## src/rtl/riscv_ctrl_pkg.sv

```systemverilog
// ---------------------------------------------------------------------------
// riscv_ctrl_pkg
// Shared definitions for the multicycle RV32I control FSM: opcode values,
// the 4-bit state encoding, datapath mux-select codes and an immediate-format
// helper used by both the FSM and anyone decoding its debug state.
// ---------------------------------------------------------------------------
package riscv_ctrl_pkg;

    // RV32I major opcodes (IR[6:0])
    localparam logic [6:0] OP_R      = 7'b0110011;
    localparam logic [6:0] OP_I      = 7'b0010011;
    localparam logic [6:0] OP_LOAD   = 7'b0000011;
    localparam logic [6:0] OP_STORE  = 7'b0100011;
    localparam logic [6:0] OP_BRANCH = 7'b1100011;
    localparam logic [6:0] OP_JAL    = 7'b1101111;
    localparam logic [6:0] OP_JALR   = 7'b1100111;
    localparam logic [6:0] OP_LUI    = 7'b0110111;
    localparam logic [6:0] OP_AUIPC  = 7'b0010111;

    // Controller states, exported on state_o for debug
    typedef enum logic [3:0] {
        ST_IDLE   = 4'd0,
        ST_FETCH  = 4'd1,
        ST_DECODE = 4'd2,
        ST_EXE_R  = 4'd3,
        ST_EXE_I  = 4'd4,
        ST_ALUWB  = 4'd5,
        ST_MEMADR = 4'd6,
        ST_MEMRD  = 4'd7,
        ST_MEMWB  = 4'd8,
        ST_MEMWR  = 4'd9,
        ST_BRANCH = 4'd10,
        ST_JAL    = 4'd11,
        ST_JALR   = 4'd12,
        ST_LUIWB  = 4'd13,
        ST_TRAP   = 4'd14
    } state_e;

    // ALU operand A select
    localparam logic [1:0] A_RS1   = 2'b00;
    localparam logic [1:0] A_PC    = 2'b01;
    localparam logic [1:0] A_OLDPC = 2'b10;

    // ALU operand B select
    localparam logic [1:0] B_RS2  = 2'b00;
    localparam logic [1:0] B_IMM  = 2'b01;
    localparam logic [1:0] B_FOUR = 2'b10;

    // ALU operation class
    localparam logic [1:0] ALU_ADD    = 2'b00;
    localparam logic [1:0] ALU_SUB    = 2'b01;
    localparam logic [1:0] ALU_RFUNCT = 2'b10;
    localparam logic [1:0] ALU_IFUNCT = 2'b11;

    // Immediate format
    localparam logic [2:0] IMM_I = 3'b000;
    localparam logic [2:0] IMM_S = 3'b001;
    localparam logic [2:0] IMM_B = 3'b010;
    localparam logic [2:0] IMM_J = 3'b011;
    localparam logic [2:0] IMM_U = 3'b100;

    // Register-file write-back source
    localparam logic [1:0] RES_ALUOUT = 2'b00;
    localparam logic [1:0] RES_MDR    = 2'b01;
    localparam logic [1:0] RES_IMM    = 2'b10;
    localparam logic [1:0] RES_PC     = 2'b11;

    // Immediate format purely from the opcode; unknown opcodes fall back to I
    function automatic logic [2:0] immSrcFor(input logic [6:0] op);
        logic [2:0] imm;
        imm = IMM_I;
        case (op)
            OP_STORE:         imm = IMM_S;
            OP_BRANCH:        imm = IMM_B;
            OP_JAL:           imm = IMM_J;
            OP_LUI, OP_AUIPC: imm = IMM_U;
            default:          imm = IMM_I;
        endcase
        return imm;
    endfunction

endpackage

```

## src/rtl/mem_wait_timer.sv

```systemverilog
// ---------------------------------------------------------------------------
// mem_wait_timer
// Counts consecutive memory wait cycles and flags the cycle in which the
// count reaches WAIT_LIMIT. WAIT_LIMIT = 0 disables the watchdog.
// Ports:
//   clk        in  clock
//   rst_n      in  async active-low reset
//   clr_i      in  clear the count (no request, or request completed)
//   inc_i      in  a wait cycle is in progress
//   timeout_o  out this wait cycle is the WAIT_LIMIT-th in a row
// ---------------------------------------------------------------------------
module mem_wait_timer #(
    parameter int WAIT_LIMIT = 16
) (
    input  logic clk,
    input  logic rst_n,
    input  logic clr_i,
    input  logic inc_i,
    output logic timeout_o
);

    localparam int CW = (WAIT_LIMIT > 0) ? $clog2(WAIT_LIMIT + 1) : 1;
    localparam logic [CW-1:0] LAST = (WAIT_LIMIT > 0) ? CW'(WAIT_LIMIT - 1) : '0;
    localparam bit ENABLED = (WAIT_LIMIT > 0);

    logic [CW-1:0] count_q;
    logic [CW-1:0] count_d;

    // The count holds the number of wait cycles already completed, so the
    // current wait cycle is the limit-th one when count_q equals LIMIT-1.
    always_comb begin
        count_d = count_q;
        if (clr_i) begin
            count_d = '0;
        end else if (inc_i && ENABLED) begin
            count_d = count_q + 1'b1;
        end
    end

    // Count register, cleared by reset
    always_ff @(posedge clk or negedge rst_n) begin
        if (!rst_n) begin
            count_q <= '0;
        end else begin
            count_q <= count_d;
        end
    end

    assign timeout_o = ENABLED && inc_i && (count_q == LAST);

endmodule

```

## src/rtl/multicycle_ctrl_fsm.sv

```systemverilog
// ---------------------------------------------------------------------------
// multicycle_ctrl_fsm
// Control FSM for a multicycle RV32I datapath with one shared instruction /
// data memory port. Sequences fetch, decode, execute, memory and write-back,
// drives all datapath enables and mux selects, runs a req/ready handshake
// guarded by a wait watchdog, and traps (sticky) on illegal opcode or timeout.
// Ports:
//   clk, rst_n           clock, async active-low reset
//   opcode[6:0]          IR[6:0], valid from DECODE onward
//   branch_cond          comparator result, used only in BRANCH
//   mem_ready            transfer completes in a cycle with mem_req=1
//   mem_req, mem_we      memory request / store
//   addr_sel             memory address: 0 PC, 1 ALUOut
//   ir_we, oldpc_we      load IR+MDR / capture OldPC
//   pc_we, pc_src        PC write enable, source 0 ALU / 1 ALUOut
//   reg_we               register file write
//   a_sel, b_sel, alu_op ALU operand selects and operation class
//   imm_src[2:0]         immediate format, from opcode in every state
//   result_src[1:0]      write-back source
//   retire               last cycle of a completed instruction
//   trap                 sticky trap indication
//   state_o[3:0]         current state (debug)
// ---------------------------------------------------------------------------
module multicycle_ctrl_fsm
    import riscv_ctrl_pkg::*;
#(
    parameter int WAIT_LIMIT = 16
) (
    input  logic       clk,
    input  logic       rst_n,
    input  logic [6:0] opcode,
    input  logic       branch_cond,
    input  logic       mem_ready,
    output logic       mem_req,
    output logic       mem_we,
    output logic       addr_sel,
    output logic       ir_we,
    output logic       oldpc_we,
    output logic       pc_we,
    output logic       pc_src,
    output logic       reg_we,
    output logic [1:0] a_sel,
    output logic [1:0] b_sel,
    output logic [1:0] alu_op,
    output logic [2:0] imm_src,
    output logic [1:0] result_src,
    output logic       retire,
    output logic       trap,
    output logic [3:0] state_o
);

    state_e state_q;
    state_e state_d;
    logic   timerClr;
    logic   timerInc;
    logic   timeout;

    // A wait cycle is any cycle with a pending request and no ready
    assign timerInc = mem_req && !mem_ready;
    assign timerClr = !mem_req || mem_ready;

    mem_wait_timer #(
        .WAIT_LIMIT(WAIT_LIMIT)
    ) u_timer (
        .clk      (clk),
        .rst_n    (rst_n),
        .clr_i    (timerClr),
        .inc_i    (timerInc),
        .timeout_o(timeout)
    );

    // State register; async reset drops every output on the same instant
    always_ff @(posedge clk or negedge rst_n) begin
        if (!rst_n) begin
            state_q <= ST_IDLE;
        end else begin
            state_q <= state_d;
        end
    end

    // Next-state logic. In memory states ready beats a simultaneous timeout.
    always_comb begin
        state_d = state_q;
        case (state_q)
            ST_IDLE:   state_d = ST_FETCH;
            ST_FETCH: begin
                if (mem_ready)    state_d = ST_DECODE;
                else if (timeout) state_d = ST_TRAP;
            end
            ST_DECODE: begin
                case (opcode)
                    OP_R:               state_d = ST_EXE_R;
                    OP_I:               state_d = ST_EXE_I;
                    OP_LOAD, OP_STORE:  state_d = ST_MEMADR;
                    OP_BRANCH:          state_d = ST_BRANCH;
                    OP_JAL:             state_d = ST_JAL;
                    OP_JALR:            state_d = ST_JALR;
                    OP_LUI:             state_d = ST_LUIWB;
                    OP_AUIPC:           state_d = ST_ALUWB;
                    default:            state_d = ST_TRAP;
                endcase
            end
            ST_EXE_R, ST_EXE_I: state_d = ST_ALUWB;
            ST_MEMADR: state_d = (opcode == OP_LOAD) ? ST_MEMRD : ST_MEMWR;
            ST_MEMRD: begin
                if (mem_ready)    state_d = ST_MEMWB;
                else if (timeout) state_d = ST_TRAP;
            end
            ST_MEMWR: begin
                if (mem_ready)    state_d = ST_FETCH;
                else if (timeout) state_d = ST_TRAP;
            end
            ST_ALUWB, ST_MEMWB, ST_BRANCH, ST_JAL, ST_JALR, ST_LUIWB:
                state_d = ST_FETCH;
            ST_TRAP:   state_d = ST_TRAP;
            default:   state_d = ST_TRAP;
        endcase
    end

    // Output decode: one case on state. Enables tied to a transfer only fire
    // on the ready cycle, so a timeout cycle never asserts any of them.
    always_comb begin
        mem_req    = 1'b0;
        mem_we     = 1'b0;
        addr_sel   = 1'b0;
        ir_we      = 1'b0;
        oldpc_we   = 1'b0;
        pc_we      = 1'b0;
        pc_src     = 1'b0;
        reg_we     = 1'b0;
        a_sel      = A_RS1;
        b_sel      = B_RS2;
        alu_op     = ALU_ADD;
        result_src = RES_ALUOUT;
        retire     = 1'b0;
        trap       = 1'b0;
        case (state_q)
            ST_FETCH: begin
                mem_req  = 1'b1;
                a_sel    = A_PC;
                b_sel    = B_FOUR;
                ir_we    = mem_ready;
                oldpc_we = mem_ready;
                pc_we    = mem_ready;
            end
            ST_DECODE: begin
                a_sel = A_OLDPC;
                b_sel = B_IMM;
            end
            ST_EXE_R:  alu_op = ALU_RFUNCT;
            ST_EXE_I: begin
                b_sel  = B_IMM;
                alu_op = ALU_IFUNCT;
            end
            ST_ALUWB: begin
                reg_we = 1'b1;
                retire = 1'b1;
            end
            ST_MEMADR: b_sel = B_IMM;
            ST_MEMRD: begin
                mem_req  = 1'b1;
                addr_sel = 1'b1;
            end
            ST_MEMWB: begin
                reg_we     = 1'b1;
                result_src = RES_MDR;
                retire     = 1'b1;
            end
            ST_MEMWR: begin
                mem_req  = 1'b1;
                mem_we   = 1'b1;
                addr_sel = 1'b1;
                retire   = mem_ready;
            end
            ST_BRANCH: begin
                alu_op = ALU_SUB;
                pc_we  = branch_cond;
                pc_src = branch_cond;
                retire = 1'b1;
            end
            ST_JAL: begin
                pc_we      = 1'b1;
                pc_src     = 1'b1;
                reg_we     = 1'b1;
                result_src = RES_PC;
                retire     = 1'b1;
            end
            ST_JALR: begin
                b_sel      = B_IMM;
                pc_we      = 1'b1;
                reg_we     = 1'b1;
                result_src = RES_PC;
                retire     = 1'b1;
            end
            ST_LUIWB: begin
                reg_we     = 1'b1;
                result_src = RES_IMM;
                retire     = 1'b1;
            end
            ST_TRAP:  trap = 1'b1;
            default: ;
        endcase
    end

    assign imm_src = immSrcFor(opcode);
    assign state_o = state_q;

endmodule

```

## config.mk

```make
export PLATFORM = ihp-sg13g2
export DESIGN_NAME = multicycle_ctrl_fsm
export DESIGN_NICKNAME = d
export VERILOG_FILES = /design/src/rtl/riscv_ctrl_pkg.sv /design/src/rtl/mem_wait_timer.sv /design/src/rtl/multicycle_ctrl_fsm.sv
export SDC_FILE = /design/constraint.sdc
export NUM_CORES = 1
export LEC_CHECK = 0
export BUFFER_PORTS_ARGS = -buffer_cell sg13g2_buf_2
export CAP_MARGIN = 20
export CORE_AREA = 22 22 85 88
export CTS_CLUSTER_SIZE = 7
export DETAILED_ROUTE_END_ITERATION = 16
export DIE_AREA = 0 0 107 110
export PLACE_DENSITY = 0.67
export SETUP_SLACK_MARGIN = 0.5
export SLEW_MARGIN = 0
export SYNTH_ARGS = -nofsm -noshare
export SYNTH_HDL_FRONTEND = slang
export SYNTH_SLANG_ARGS = --single-unit
```

## constraint.sdc

```tcl
create_clock -name clk -period 1.1 [get_ports clk]
set_clock_uncertainty 0.15 [all_clocks]
set_input_delay 0.11 -clock clk [delete_from_list [all_inputs] [get_ports clk]]
set_output_delay 0.11 -clock clk [all_outputs]
set_load 0.01 [all_outputs]
```

After elaboration in Yosys (flattened, before gate mapping)

Cells that the tools add are included.

Reduce and logical (&&, ||, !) cells: 17
Mux-type cells: 23
$add $sub $neg: 1
Equal/unequal tests: 24

Operator list:

| cell                                                            | count |
|---|---|
| 4-bit one-hot mux with 8 select lines                           | 1 |
| 4-bit == test, second input constant                            | 7 |
| 4-bit one-hot mux with 7 select lines                           | 1 |
| 7-bit by 6-bit == test with 1-bit output, second input constant | 3 |
| 7-bit == test, second input constant                            | 3 |
| 4-bit 2-to-1 mux                                                | 5 |
| 4-bit by 3-bit == test with 1-bit output, second input constant | 4 |
| 7-bit by 5-bit == test with 1-bit output, second input constant | 2 |
| 2-bit one-hot mux with 3 select lines                           | 2 |
| 3-bit one-hot mux with 4 select lines                           | 1 |
| 5-bit 2-to-1 mux                                                | 2 |
| 2-bit OR reduction                                              | 5 |
| 4-bit by 2-bit == test with 1-bit output, second input constant | 2 |
| 2-bit one-hot mux with 2 select lines                           | 2 |
| 7-bit by 2-bit == test with 1-bit output, second input constant | 1 |
| 7-bit OR reduction                                              | 1 |
| 1-bit 2-to-1 mux                                                | 6 |
| 6-bit OR reduction                                              | 1 |
| 5-bit by 1-bit adder with 5-bit output, second input constant   | 1 |
| 5-bit by 4-bit == test with 1-bit output, second input constant | 1 |
| 5-bit OR reduction                                              | 1 |
| 4-bit by 1-bit == test with 1-bit output, second input constant | 1 |
| 4-bit zero test                                                 | 1 |
| 1-bit one-hot mux with 2 select lines                           | 2 |
| other kinds (7)                                                 | 9 |

Output and inout bits: 25
Input bits: 11
Flip-flop bits (word level): 9
Logic and storage cells: 67

Logic depth before layout (Yosys ltp)

Gate-level depths: netlist of the first run.

Word-level depth: 8
Depth in mapped cells: 6
Depth with buffers taken out: 5

Cells and area by module

A second synthesis of the first run with hierarchy kept.

Cell total of the unflattened synthesis: 138
Area, all modules: 1,612.8 µm²

Modules (own cells, without submodules):

| module              | times used | cells an instance | sequential area each (µm²) | area each (µm²) |
|---|---|---|---|---|
| multicycle_ctrl_fsm | 1          | 117               | 196.0                      | 1,211.8 |
| mem_wait_timer      | 1          | 21                | 244.9                      | 401.0 |

Least setup slack after synthesis of the first run

OpenSTA, ideal clock, no wires.

Kind: register -> output
Start: register state_q[1], in the netlist state_o[1]
End: output pc_we
Setup slack: -0.079 ns
Data required time: 0.840 ns
Arrival time: 0.919 ns
Stages on the path, launching flop included: 6
Cells stage by stage: dfrbpq_1 -> buf_8 -> nand2b_1 -> nor3_1 -> and2_1 -> a21o_1

Longest elaborated chain between the ends: 3
Elaborated cells on any way between the ends: 6
Classes of those cells: 4 x eq/ne; 1 x mux; 1 x reduce/logical

RTL lines:

| item                                    | RTL line                   | RTL |
|---|---|---|
| start: declaration                      | multicycle_ctrl_fsm.sv:52  | `state_e state_q;` |
| start signal: assignment                | multicycle_ctrl_fsm.sv:77  | `state_q <= state_d;` |
| 4-bit == test                           | multicycle_ctrl_fsm.sv:137 | `case (state_q)` |
| 2-bit OR reduction (no line)            | -                          |  |
| 1-bit one-hot mux with 3 select lines * | multicycle_ctrl_fsm.sv:137 |  |
| end: declaration                        | multicycle_ctrl_fsm.sv:39  | `output logic pc_we,` |

Every way passes the cells marked *; elsewhere a longest branch is shown, timed or not.

Worst setup path in the final report of the first run

Start: register state_q[2], in the netlist state_o[2]
End: output pc_we

The elaborated chain is that of the path after synthesis.

==> out/results.tsv, run 1 <==
metric	value	unit
outcome	finished, violations left	
violated checks	setup timing	
number of fill cells	199	
post-detail-place hpwl	3720	µm
Die Span Y	110	µm
drt total wl	5330	µm
Worst Path Class, Setup	flip-flop to primary output	
# IOs	36	
GR Util Metal3	8.38	%
hold-fix buffers at CTS	0	
Max Root-Sink Buffers	2	
crit end category	primary output	
Netlist cell types	30	
overall power	2.43	mW
clk sinks	9	
pwr/cell area	848	nW/µm²
P_leak	99.9	nW
H-tree depth	1	
Max transition margin	90.7	%
initial antenna violation count	0	
peak supply drop	0.00860	V
Max-Cap Viols	0	
RSZ-0062 raised after global routing	true	
Post-Syn Instances	133	
Ys Warns	1	
CP Max Fanout	5	
vias	1286	
Core Rows	17	
Vias/cell	5.50	
final cycle utilization of the critical path	114	%
CP Launch Type	flip-flop	
HP Class	primary input to async pin	
Final Hold Viols	0	
number of global-route vias before repair	1284	
Routed Antenna Nets	0	
syn_nets	144	
Mean Syn Cell Area	12.0	µm²
die area	11800	µm²
sequential cell area fraction in the yosys report	27.6	%
DRT Pass-1 Iters	4	
Mapped Area	1590	µm²
clock latency on the worst-skew pair	0.16	ns
data required time at the worst endpoint	0.84	ns
most area-hungry cell type in the Yosys netlist	dfrbpq_1	
layer with the highest usage	Metal2	
gpl congestion	0.545	
TAP cells	0	
width of the die	107	µm
top cells by count, synth	nand2_1 (15), nor2_1 (14), a21oi_1 (12), nand2b_1 (11), o21ai_1 (11)	
layout cell share with drive strength beyond 1	44.0	%
ranking of synthesized cells by area	dfrbpq_1 (28%), nand2_1 (6.8%), a21oi_1 (6.8%)	
final worst slack	-0.151	ns
CTS tree	done	
Final Cell Area	2870	µm²
first-pass GRT wire length	8140	µm
Slew Limit Fails	0	
TritonCTS Buffers	3	
grt Metal4 use	0.368	%
largest net degree at the start of global routing	9	
Iteration-0 DRC Markers	93	
Area Overhead vs Synth	79.9	%
port bufs	35	
worst-margin pin slew	0.232	ns
top cell type's share of synthesized area	27.6	%
clk slew on worst S/H paths	0.06	ns
most common cell in the netlist	nand2_1	
antenna cells	0	
DRC	0	
total grt overflow	0	
top_reg_cell synth	dfrbpq_1	
fmax	799	MHz
total track usage	6.11	%
flops & latches, synth	9	
CTS Root Cell	buf_2	
core area	4040	µm²
R2R Path Start	state_o[2]	
Final setup viols	24	
Nets	246	
max-fanout violation count	0	
crit path DAT	0.99	ns
Initial Util	39.5	%
Metal2 Usage GRT	16.7	%
DR WL/cell	22.8	µm
Period minus WS final	1.25	ns
dpl cell area	2140	µm²
worst setup path start	state_o[2]	
final timing paths:
| kind | endpoint | slack (ns) | cells after the start |
|---|---|---|---|
| max | pc_we | -0.15 | 6 |
| min | state_o[1] | 0.01 | 1 |
| max reg2reg | state_o[3] | -0.08 | 7 |
| min reg2reg | u_timer.count_q[4] | 0.20 | 2 |
| max in group asynchronous | u_timer.count_q[0] | 0.56 | 2 |
| min in group clk | state_o[0] | 0.07 | 4 |
registers in the layout, indices dropped and copies added (netlist names):
| name | flops |
|---|---|
| state_o | 4 |
| u_timer.count_q | 5 |
report_power, final:
group	switching, mW	internal, mW	total, mW
Sequential	0.0844	0.575	0.659
Clock	0.0729	0.0570	0.130
Combinational	0.779	0.863	1.64
Total	0.936	1.50	2.43
metal layers:
layer	vias up	routed length (µm)	share of wire, %
Metal1	667	-	-
Metal2	580	3090	58
Metal3	39	2020	38
Metal4	0	217	4.1
Metal5	-	0	0
timing repair:
action | CTS | global route
pin swaps | 21 | 16
setup buffers | 31 | 11
cloned | 0 | 0
setup endpoints to repair | 34 | 34
resized for setup | 33 | 18
logic make-up after synthesis:
kind of cell,after synthesis,share of synthesized area (%)
AOI/OAI and AO/OA,33,20.9
xor gates and xnor gates,3,2.73
buffers and inverters,15,8.08
DFF,9,27.6
muxes,1,1.14
and+or+nand+nor,72,39.5
layout make-up:
| type | instances | area [µm²] | share of cell area, % |
|---|---|---|---|
| Sequential cell | 9 | 454 | 15.8 |
| Clock inverter | 1 | 5.44 | 0.190 |
| Clock buffer | 3 | 27.2 | 0.949 |
| Multi-Input combinational cell | 109 | 1170 | 40.7 |
| Timing Repair Buffer | 103 | 1140 | 39.6 |
| Inverter | 9 | 78.0 | 2.72 |
placed cells by master (no fill, tap or decap), types with 2 or more instances in the layout:
cell / n
o21ai_1: 11
buf_1: 47
nor3_1: 3
buf_8: 9
a21oi_2: 8
nor2b_2: 2
inv_2: 2
or2_1: 2
dfrbpq_2: 7
xor2_1: 2
buf_16: 4
nor3_2: 7
a22oi_1: 4
and2_1: 3
nor2b_1: 3
nand2_1: 9
a221oi_1: 2
nor2_2: 6
nand3_1: 5
dfrbpq_1: 2
buf_4: 2
nand2b_1: 9
nand2_2: 6
buf_2: 44
inv_8: 2
a21oi_1: 5
a21o_1: 3
nand2b_2: 2
nor2_1: 8
inv_1: 6
worst max-delay path: stages, from the launching register on:
cell,delay [ns]
dfrbpq_2,0.22
buf_8,0.09
buf_8,0.07
nor3_2,0.14
and2_1,0.14
a21o_1,0.08
buf_2,0.09
through the flow:
| step | util [%] | cells | setup WS, ns | TNS [ns] | hold WS, ns |
|---|---|---|---|---|---|
| floorplan | - | 133 | 0.0247 | 0 | 0.0570 |
| global placement | 53.1 | 188 | -0.0162 | -0.0252 | 0.170 |
| detailed placement | 53.1 | 188 | -0.0631 | -0.156 | 0.169 |
| CTS | 66.3 | 223 | -0.0992 | -1.06 | 0.0125 |
| global route | 71.0 | 234 | -0.212 | -3.60 | 0.00548 |
| finish | 71.0 | 234 | -0.151 | -2.00 | 0.0147 |
No activity file was read; power rests on OpenSTA's default activity.
==> run 2: changes to the inputs <==
--- a/config.mk
+++ b/config.mk
@@ -5,13 +5,15 @@
 export SDC_FILE = /design/constraint.sdc
 export NUM_CORES = 1
 export LEC_CHECK = 0
+export ABC_AREA = 1
 export BUFFER_PORTS_ARGS = -buffer_cell sg13g2_buf_2
 export CAP_MARGIN = 20
 export CORE_AREA = 22 22 85 88
 export CTS_CLUSTER_SIZE = 7
 export DETAILED_ROUTE_END_ITERATION = 16
 export DIE_AREA = 0 0 107 110
-export PLACE_DENSITY = 0.67
+export HOLD_SLACK_MARGIN = 0.03
+export PLACE_DENSITY = 0.66
 export SETUP_SLACK_MARGIN = 0.5
 export SLEW_MARGIN = 0
 export SYNTH_ARGS = -nofsm -noshare
==> out/results.tsv, run 2 <==
metric	value	unit	change
crit path DAT	0.96	ns	was 0.99 ns
top cell type's share of synthesized area	28.4	%	was 27.6%
data required time at the worst endpoint	0.84	ns	about the same
drt total wl	4680	µm	was 5330 µm
top_reg_cell synth	dfrbpq_1		unchanged
clock latency on the worst-skew pair	0.15	ns	was 0.16 ns
Mapped Area	1550	µm²	was 1590 µm²
Routed Antenna Nets	0		unchanged
most common cell in the netlist	nand2_1		unchanged
Nets	242		was 246
worst-margin pin slew	0.181	ns	was 0.232 ns
number of fill cells	219		was 199
main combinational cell family by area after synthesis	simple AND/OR/NAND/NOR gates		unchanged
pwr/cell area	231	nW/µm²	was 848 nW/µm²
Final setup viols	21		was 24
Mean Syn Cell Area	10.8	µm²	was 12.0 µm²
layout cell share with drive strength beyond 1	50.0	%	was 44.0%
port bufs	35		unchanged
# IOs	36		unchanged
most frequent cells in the layout	buf_2 (46), nand2_1 (34), buf_1 (26)		was buf_1 (47), buf_2 (44), o21ai_1 (11)
top cells by count, synth	nand2_1 (42), nor2_1 (19), inv_1 (17), dfrbpq_1 (9)		was nand2_1 (15), nor2_1 (14), a21oi_1 (12), nand2b_1 (11), o21ai_1 (11)
DRT Pass-1 Iters	4		unchanged
antenna cells	0		unchanged
sequential cell area fraction in the yosys report	28.4	%	was 27.6%
flops & latches, synth	9		unchanged
simple logic cell fraction of the synthesized area	52.4	%	was 39.5%
Post-Syn Instances	144		was 133
outcome	finished, violations left		unchanged
clk sinks	9		unchanged
XOR/XNOR Fraction of Synth Area	0	%	was 2.73%
R2R Setup Slk	-0.07	ns	was -0.08 ns
TNS Setup	-1.12	ns	was -2.00 ns
DR WL/cell	20.3	µm	was 22.8 µm
Worst Path Class, Setup	flip-flop to primary output		unchanged
Max transition margin	92.8	%	was 90.7%
peak supply drop	0.00249	V	was 0.00860 V
vias	1192		was 1286
commonest non-fill, non-tap cell in the layout	buf_2		was buf_1
Initial Util	38.5	%	was 39.5%
Max-Cap Viols	0		unchanged
Vias/cell	5.18		was 5.50
syn_nets	155		was 144
P_leak	110	nW	was 99.9 nW
core area	4040	µm²	unchanged
largest reg by FF count	u_timer.count_q		unchanged
total track usage	5.23	%	was 6.11%
total grt overflow	0		unchanged
final hold slack	0.0170	ns	was 0.0147 ns
gpl congestion	0.508		was 0.545
Period minus WS final	1.22	ns	was 1.25 ns
Largest register FFs	5		unchanged
TritonCTS Buffers	3		unchanged
Slew Limit Fails	0		unchanged
CP Launch Type	flip-flop		unchanged
CP Max Fanout	5		unchanged
CP max stage delay	0.22	ns	about the same
HP Class	primary input to async pin		unchanged
number of global-route vias before repair	1183		was 1284
DRC	0		unchanged
Compound-Gate Fraction of Synth Area	10.5	%	was 20.9%
violated checks	setup timing		unchanged
clk slew on worst S/H paths	0.05	ns	was 0.06 ns
CTS tree	done		unchanged
post-detail-place hpwl	3180	µm	was 3720 µm
H-tree depth	1		unchanged
crit end category	primary output		unchanged
Netlist cell types	23		was 30
final worst slack	-0.124	ns	was -0.151 ns
largest net degree at the start of global routing	6		was 9
initial antenna violation count	0		unchanged
slowest CP cell	dfrbpq_2		unchanged
final cycle utilization of the critical path	111	%	was 114%
Iteration-0 DRC Markers	84		was 93
Die Span Y	110	µm	unchanged
die area	11800	µm²	unchanged
RSZ-0062 raised after global routing	true		unchanged
width of the die	107	µm	unchanged
Ys Warns	1		unchanged
first-pass GRT wire length	6990	µm	was 8140 µm
fmax	817	MHz	was 799 MHz
area of the multi-input gates	1060	µm²	was 1170 µm²
Area Overhead vs Synth	72.0	%	was 79.9%
Max Root-Sink Buffers	2		unchanged
ranking of synthesized cells by area	dfrbpq_1 (28%), nand2_1 (20%), nor2_1 (8.9%)		was dfrbpq_1 (28%), nand2_1 (6.8%), a21oi_1 (6.8%)
critical-path cell list	buf_2 -> nor2_2 -> inv_1 -> o21ai_1 -> a21o_1 -> buf_2		was buf_8 -> buf_8 -> nor3_2 -> and2_1 -> a21o_1 -> buf_2
TAP cells	0		unchanged
max-fanout violation count	0		unchanged
CP most frequent cell	buf_2		was buf_8
most area-hungry cell type in the Yosys netlist	dfrbpq_1		unchanged
Core Rows	17		unchanged
Storage cell area	448	µm²	was 454 µm²
Final Hold Viols	0		unchanged
CTS Root Cell	buf_2		unchanged
mux contribution to synthesized area	0	%	was 1.14%
run 2: cell count changes after synthesis, moves of 3 or more:
cell      change
nand2_1      +27
nand2_2       +8
nand2b_1     -11
o21ai_1       -4
nor2_2        +8
nor3_1        -6
a21oi_1       -8
nand3_1       +3
nor2_1        +5
inv_1         +8
run 2: final timing paths:
check,from,endpoint,depth (start not counted)
worst max register to register,state_o[0],state_o[2],9
worst min-delay path,rst_n,state_o[0],1
max in group asynchronous,rst_n,u_timer.count_q[3],2
worst min register to register,u_timer.count_q[0],u_timer.count_q[0],1
worst max-delay path,state_o[0],reg_we,6
min in group clk,u_timer.count_q[0],u_timer.count_q[0],1
run 2: repair_timing:
item                                   4_1_cts  5_1_grt
pin swaps                                   15       14
gates resized for setup                     29       32
setup endpoints to repair                   34       34
endpoints found under the hold margin        4        4
setup buffers                               26       10
run 2: routing by layer:
layer / vias to the layer above / track usage, % / routed length (µm)
Metal1: 628 / - / -
Metal2: 519 / 13.4 / 2430
Metal3: 45 / 7.96 / 1980
Metal4: 0 / 0.123 / 272
Metal5: - / 0 / 0
run 2: cell type report:
| type | count | area share (%) |
|---|---|---|
| sequential | 9 | 16.8 |
| clock inverter | 1 | 0.204 |
| inverter | 20 | 5.22 |
| timing repair buffer | 84 | 37.3 |
| clock buffer | 3 | 1.02 |
| multi-input combinational | 113 | 39.5 |
run 2: critical path: cells and delay by family, from the launching register on:
kind	cells	cell delay [ns]
AOI/OAI and AO/OA	2	0.25
buffers and inverters	3	0.25
DFF	1	0.22
and+or+nand+nor	1	0.11
run 2: metrics by stage:
stage	utilization (%)	setup WS (ns)	instances	instance area, µm²	total power, mW
after CTS	59.4	-0.0584	220	2400	0.613
after floorplan	-	0.0244	144	1590	0.450
after detailed placement	49.0	0.00133	190	1980	0.475
after global routing	66.2	-0.165	230	2670	0.637
final	66.2	-0.124	230	2670	0.619
after global placement	49.0	0.00743	190	1980	0.473
run 2: cell families after synthesis:
kind of cell | after synthesis
compound gates | 16
flops | 9
buf+inv | 22
simple gates | 97
run 2: power by group:
part	switching (mW)	internal, mW
clock network	0.0644	0.0567
registers	0	0.425
logic	0.0308	0.0413
total	0.0952	0.523
==> run 3: changes to the inputs <==
--- a/config.mk
+++ b/config.mk
@@ -13,7 +13,7 @@
 export DETAILED_ROUTE_END_ITERATION = 16
 export DIE_AREA = 0 0 107 110
 export HOLD_SLACK_MARGIN = 0.03
-export PLACE_DENSITY = 0.66
+export PLACE_DENSITY = 0.78
 export SETUP_SLACK_MARGIN = 0.5
 export SLEW_MARGIN = 0
 export SYNTH_ARGS = -nofsm -noshare
==> out/results.tsv, run 3 (synthesis results as in run 2) <==
metric	value	unit	change
peak supply drop	0.000575	V	was 0.00249 V
TritonCTS Buffers	3		unchanged
Core Rows	17		unchanged
Net Sw Power	106	µW	was 95.2 µW
gpl congestion	0.522		was 0.508
first-pass GRT wire length	7880	µm	was 6990 µm
crit path DAT	1.18	ns	was 0.96 ns
Slew Limit Fails	0		unchanged
clock latency on the worst-skew pair	0.16	ns	was 0.15 ns
violated checks	hold timing, setup timing		was setup timing
Largest register FFs	5		unchanged
RSZ-0062 raised after global routing	true		unchanged
pwr/cell area	209	nW/µm²	was 231 nW/µm²
width of the die	107	µm	unchanged
final cycle utilization of the critical path	119	%	was 111%
R2R Setup Slk	-0.21	ns	was -0.07 ns
Area Overhead vs Synth	95.0	%	was 72.0%
outcome	finished, violations left		unchanged
CTS tree	done		unchanged
final worst slack	-0.208	ns	was -0.124 ns
RR Endpoint	state_o[0]		was state_o[2]
die area	11800	µm²	unchanged
TNS Setup	-2.84	ns	was -1.12 ns
core area	4040	µm²	unchanged
H-tree depth	1		unchanged
fmax	764	MHz	was 817 MHz
Placed Instances	191		was 190
# IOs	36		unchanged
Max transition margin	91.1	%	was 92.8%
R2R depth	7		was 9
Die Span Y	110	µm	unchanged
total grt overflow	0		unchanged
fin cells	251		was 230
largest net degree at the start of global routing	9		was 6
Max Root-Sink Buffers	2		unchanged
largest reg by FF count	u_timer.count_q		unchanged
Clock Power Share	20.2	%	was 19.6%
clk slew on worst S/H paths	0.06	ns	was 0.05 ns
crit end category	flip-flop		was primary output
port bufs	35		unchanged
Initial Util	38.5	%	unchanged
Period minus WS final	1.31	ns	was 1.22 ns
R2R Path Start	state_o[3]		was state_o[0]
initial antenna violation count	0		unchanged
final hold slack	-0.0349	ns	was 0.0170 ns
CTS Root Cell	buf_2		unchanged
layout cell share with drive strength beyond 1	50.6	%	was 50.0%
Routed Antenna Nets	0		unchanged
power share of the combinational group	12.7	%	was 11.7%
Finished Core Util	75.0	%	was 66.2%
post-detail-place hpwl	3230	µm	was 3180 µm
Nets	263		was 242
clk sinks	9		unchanged
DRC	0		unchanged
Max-Cap Viols	0		unchanged
Final Hold Viols	1		was 0
Final setup viols	25		was 21
commonest non-fill, non-tap cell in the layout	buf_1		was buf_2
total track usage	6.14	%	was 5.23%
antenna cells	0		unchanged
Switching Fraction	16.7	%	was 15.4%
DRT Pass-1 Iters	4		unchanged
DR WL/cell	22.8	µm	was 20.3 µm
number of global-route vias before repair	1205		was 1183
P_leak	95.9	nW	was 110 nW
HP Class	primary input to async pin		unchanged
most frequent cells in the layout	buf_1 (44), buf_2 (39), nand2_1 (29)		was buf_2 (46), nand2_1 (34), buf_1 (26)
Worst Path Class, Setup	flip-flop to flip-flop		was flip-flop to primary output
max-fanout violation count	0		unchanged
drt total wl	5730	µm	was 4680 µm
Flop pwr share	67.1	%	was 68.7%
TAP cells	0		unchanged
Int Pwr	528	µW	was 523 µW
vias	1383		was 1192
CP Launch Type	flip-flop		unchanged
CP Max Fanout	4		was 5
data required time at the worst endpoint	0.97	ns	was 0.84 ns
worst-margin pin slew	0.223	ns	was 0.181 ns
overall power	633	µW	was 619 µW
Vias/cell	5.51		was 5.18
Iteration-0 DRC Markers	116		was 84
run 3: cell types whose count changed in the layout (fill, tap and decap cells not counted), sizes merged:
| cell | change |
|---|---|
| buf | +21 |
run 3: worst max-delay path, cell delays in order (launching register included):
cell and delay (ns):
dfrbpq_2 0.23, buf_1 0.11, nor2_2 0.07, a22oi_1 0.10
nand4_1 0.18, buf_1 0.11, nor2b_2 0.07, nand3_1 0.14
run 3: worst max path at each step:
| stage | from | to | slack, ns | cells after the start |
|---|---|---|---|---|
| global placement | state_o[1] | state_o[0] | 0.009 | 6 |
| CTS | state_o[3] | pc_we | -0.06 | 7 |
| finish | state_o[3] | state_o[0] | -0.21 | 7 |
| detailed placement | state_o[2] | u_timer.count_q[3] | 0.02 | 6 |
| global route | state_o[3] | retire | -0.26 | 6 |
| floorplan | state_o[3] | state_o[1] | 0.02 | 8 |
run 3: power groups by stage:
stage / logic, mW / clock network (mW) / registers [mW]
6_report: 0.0805 / 0.128 / 0.425
5_1_grt: 0.0852 / 0.143 / 0.424
4_1_cts: 0.0672 / 0.129 / 0.425
3_5_place_dp: 0.0434 / 0 / 0.432
3_3_place_gp: 0.0428 / 0 / 0.432
2_1_floorplan: 0.0177 / 0 / 0.432
run 3: repair_timing:
item	in CTS	in global routing
gates cloned	0	0
setup buffers	37	19
endpoints found under the hold margin	1	1
endpoints found under the setup margin	34	34
pin swaps	21	16
resized for setup	41	42
run 3: per-layer routing:
layer / track usage, % / wire (µm) / vias to the layer above
Metal1: - / - / 675
Metal2: 18.5 / 3280 / 619
Metal3: 7.32 / 1950 / 89
Metal4: 0.0408 / 496 / 0
Metal5: 0 / 0 / -
run 3: stage by stage:
step                hold WS, ns  worst slack [ns]  cell area [µm²]
finish                  -0.0349            -0.208             3030
floorplan                0.0570            0.0244             1590
CTS                     -0.0410           -0.0620             2570
detailed placement        0.126            0.0210             1990
global route            -0.0529            -0.257             3030
global placement          0.125           0.00950             1990
run 3: final cells by class:
class,count,area [µm²]
inverter,20,151
multi-input combinational,113,1100
clock buffer,3,27.2
sequential,9,448
timing repair buffer,105,1300
clock inverter,1,5.44
fill,191,1010
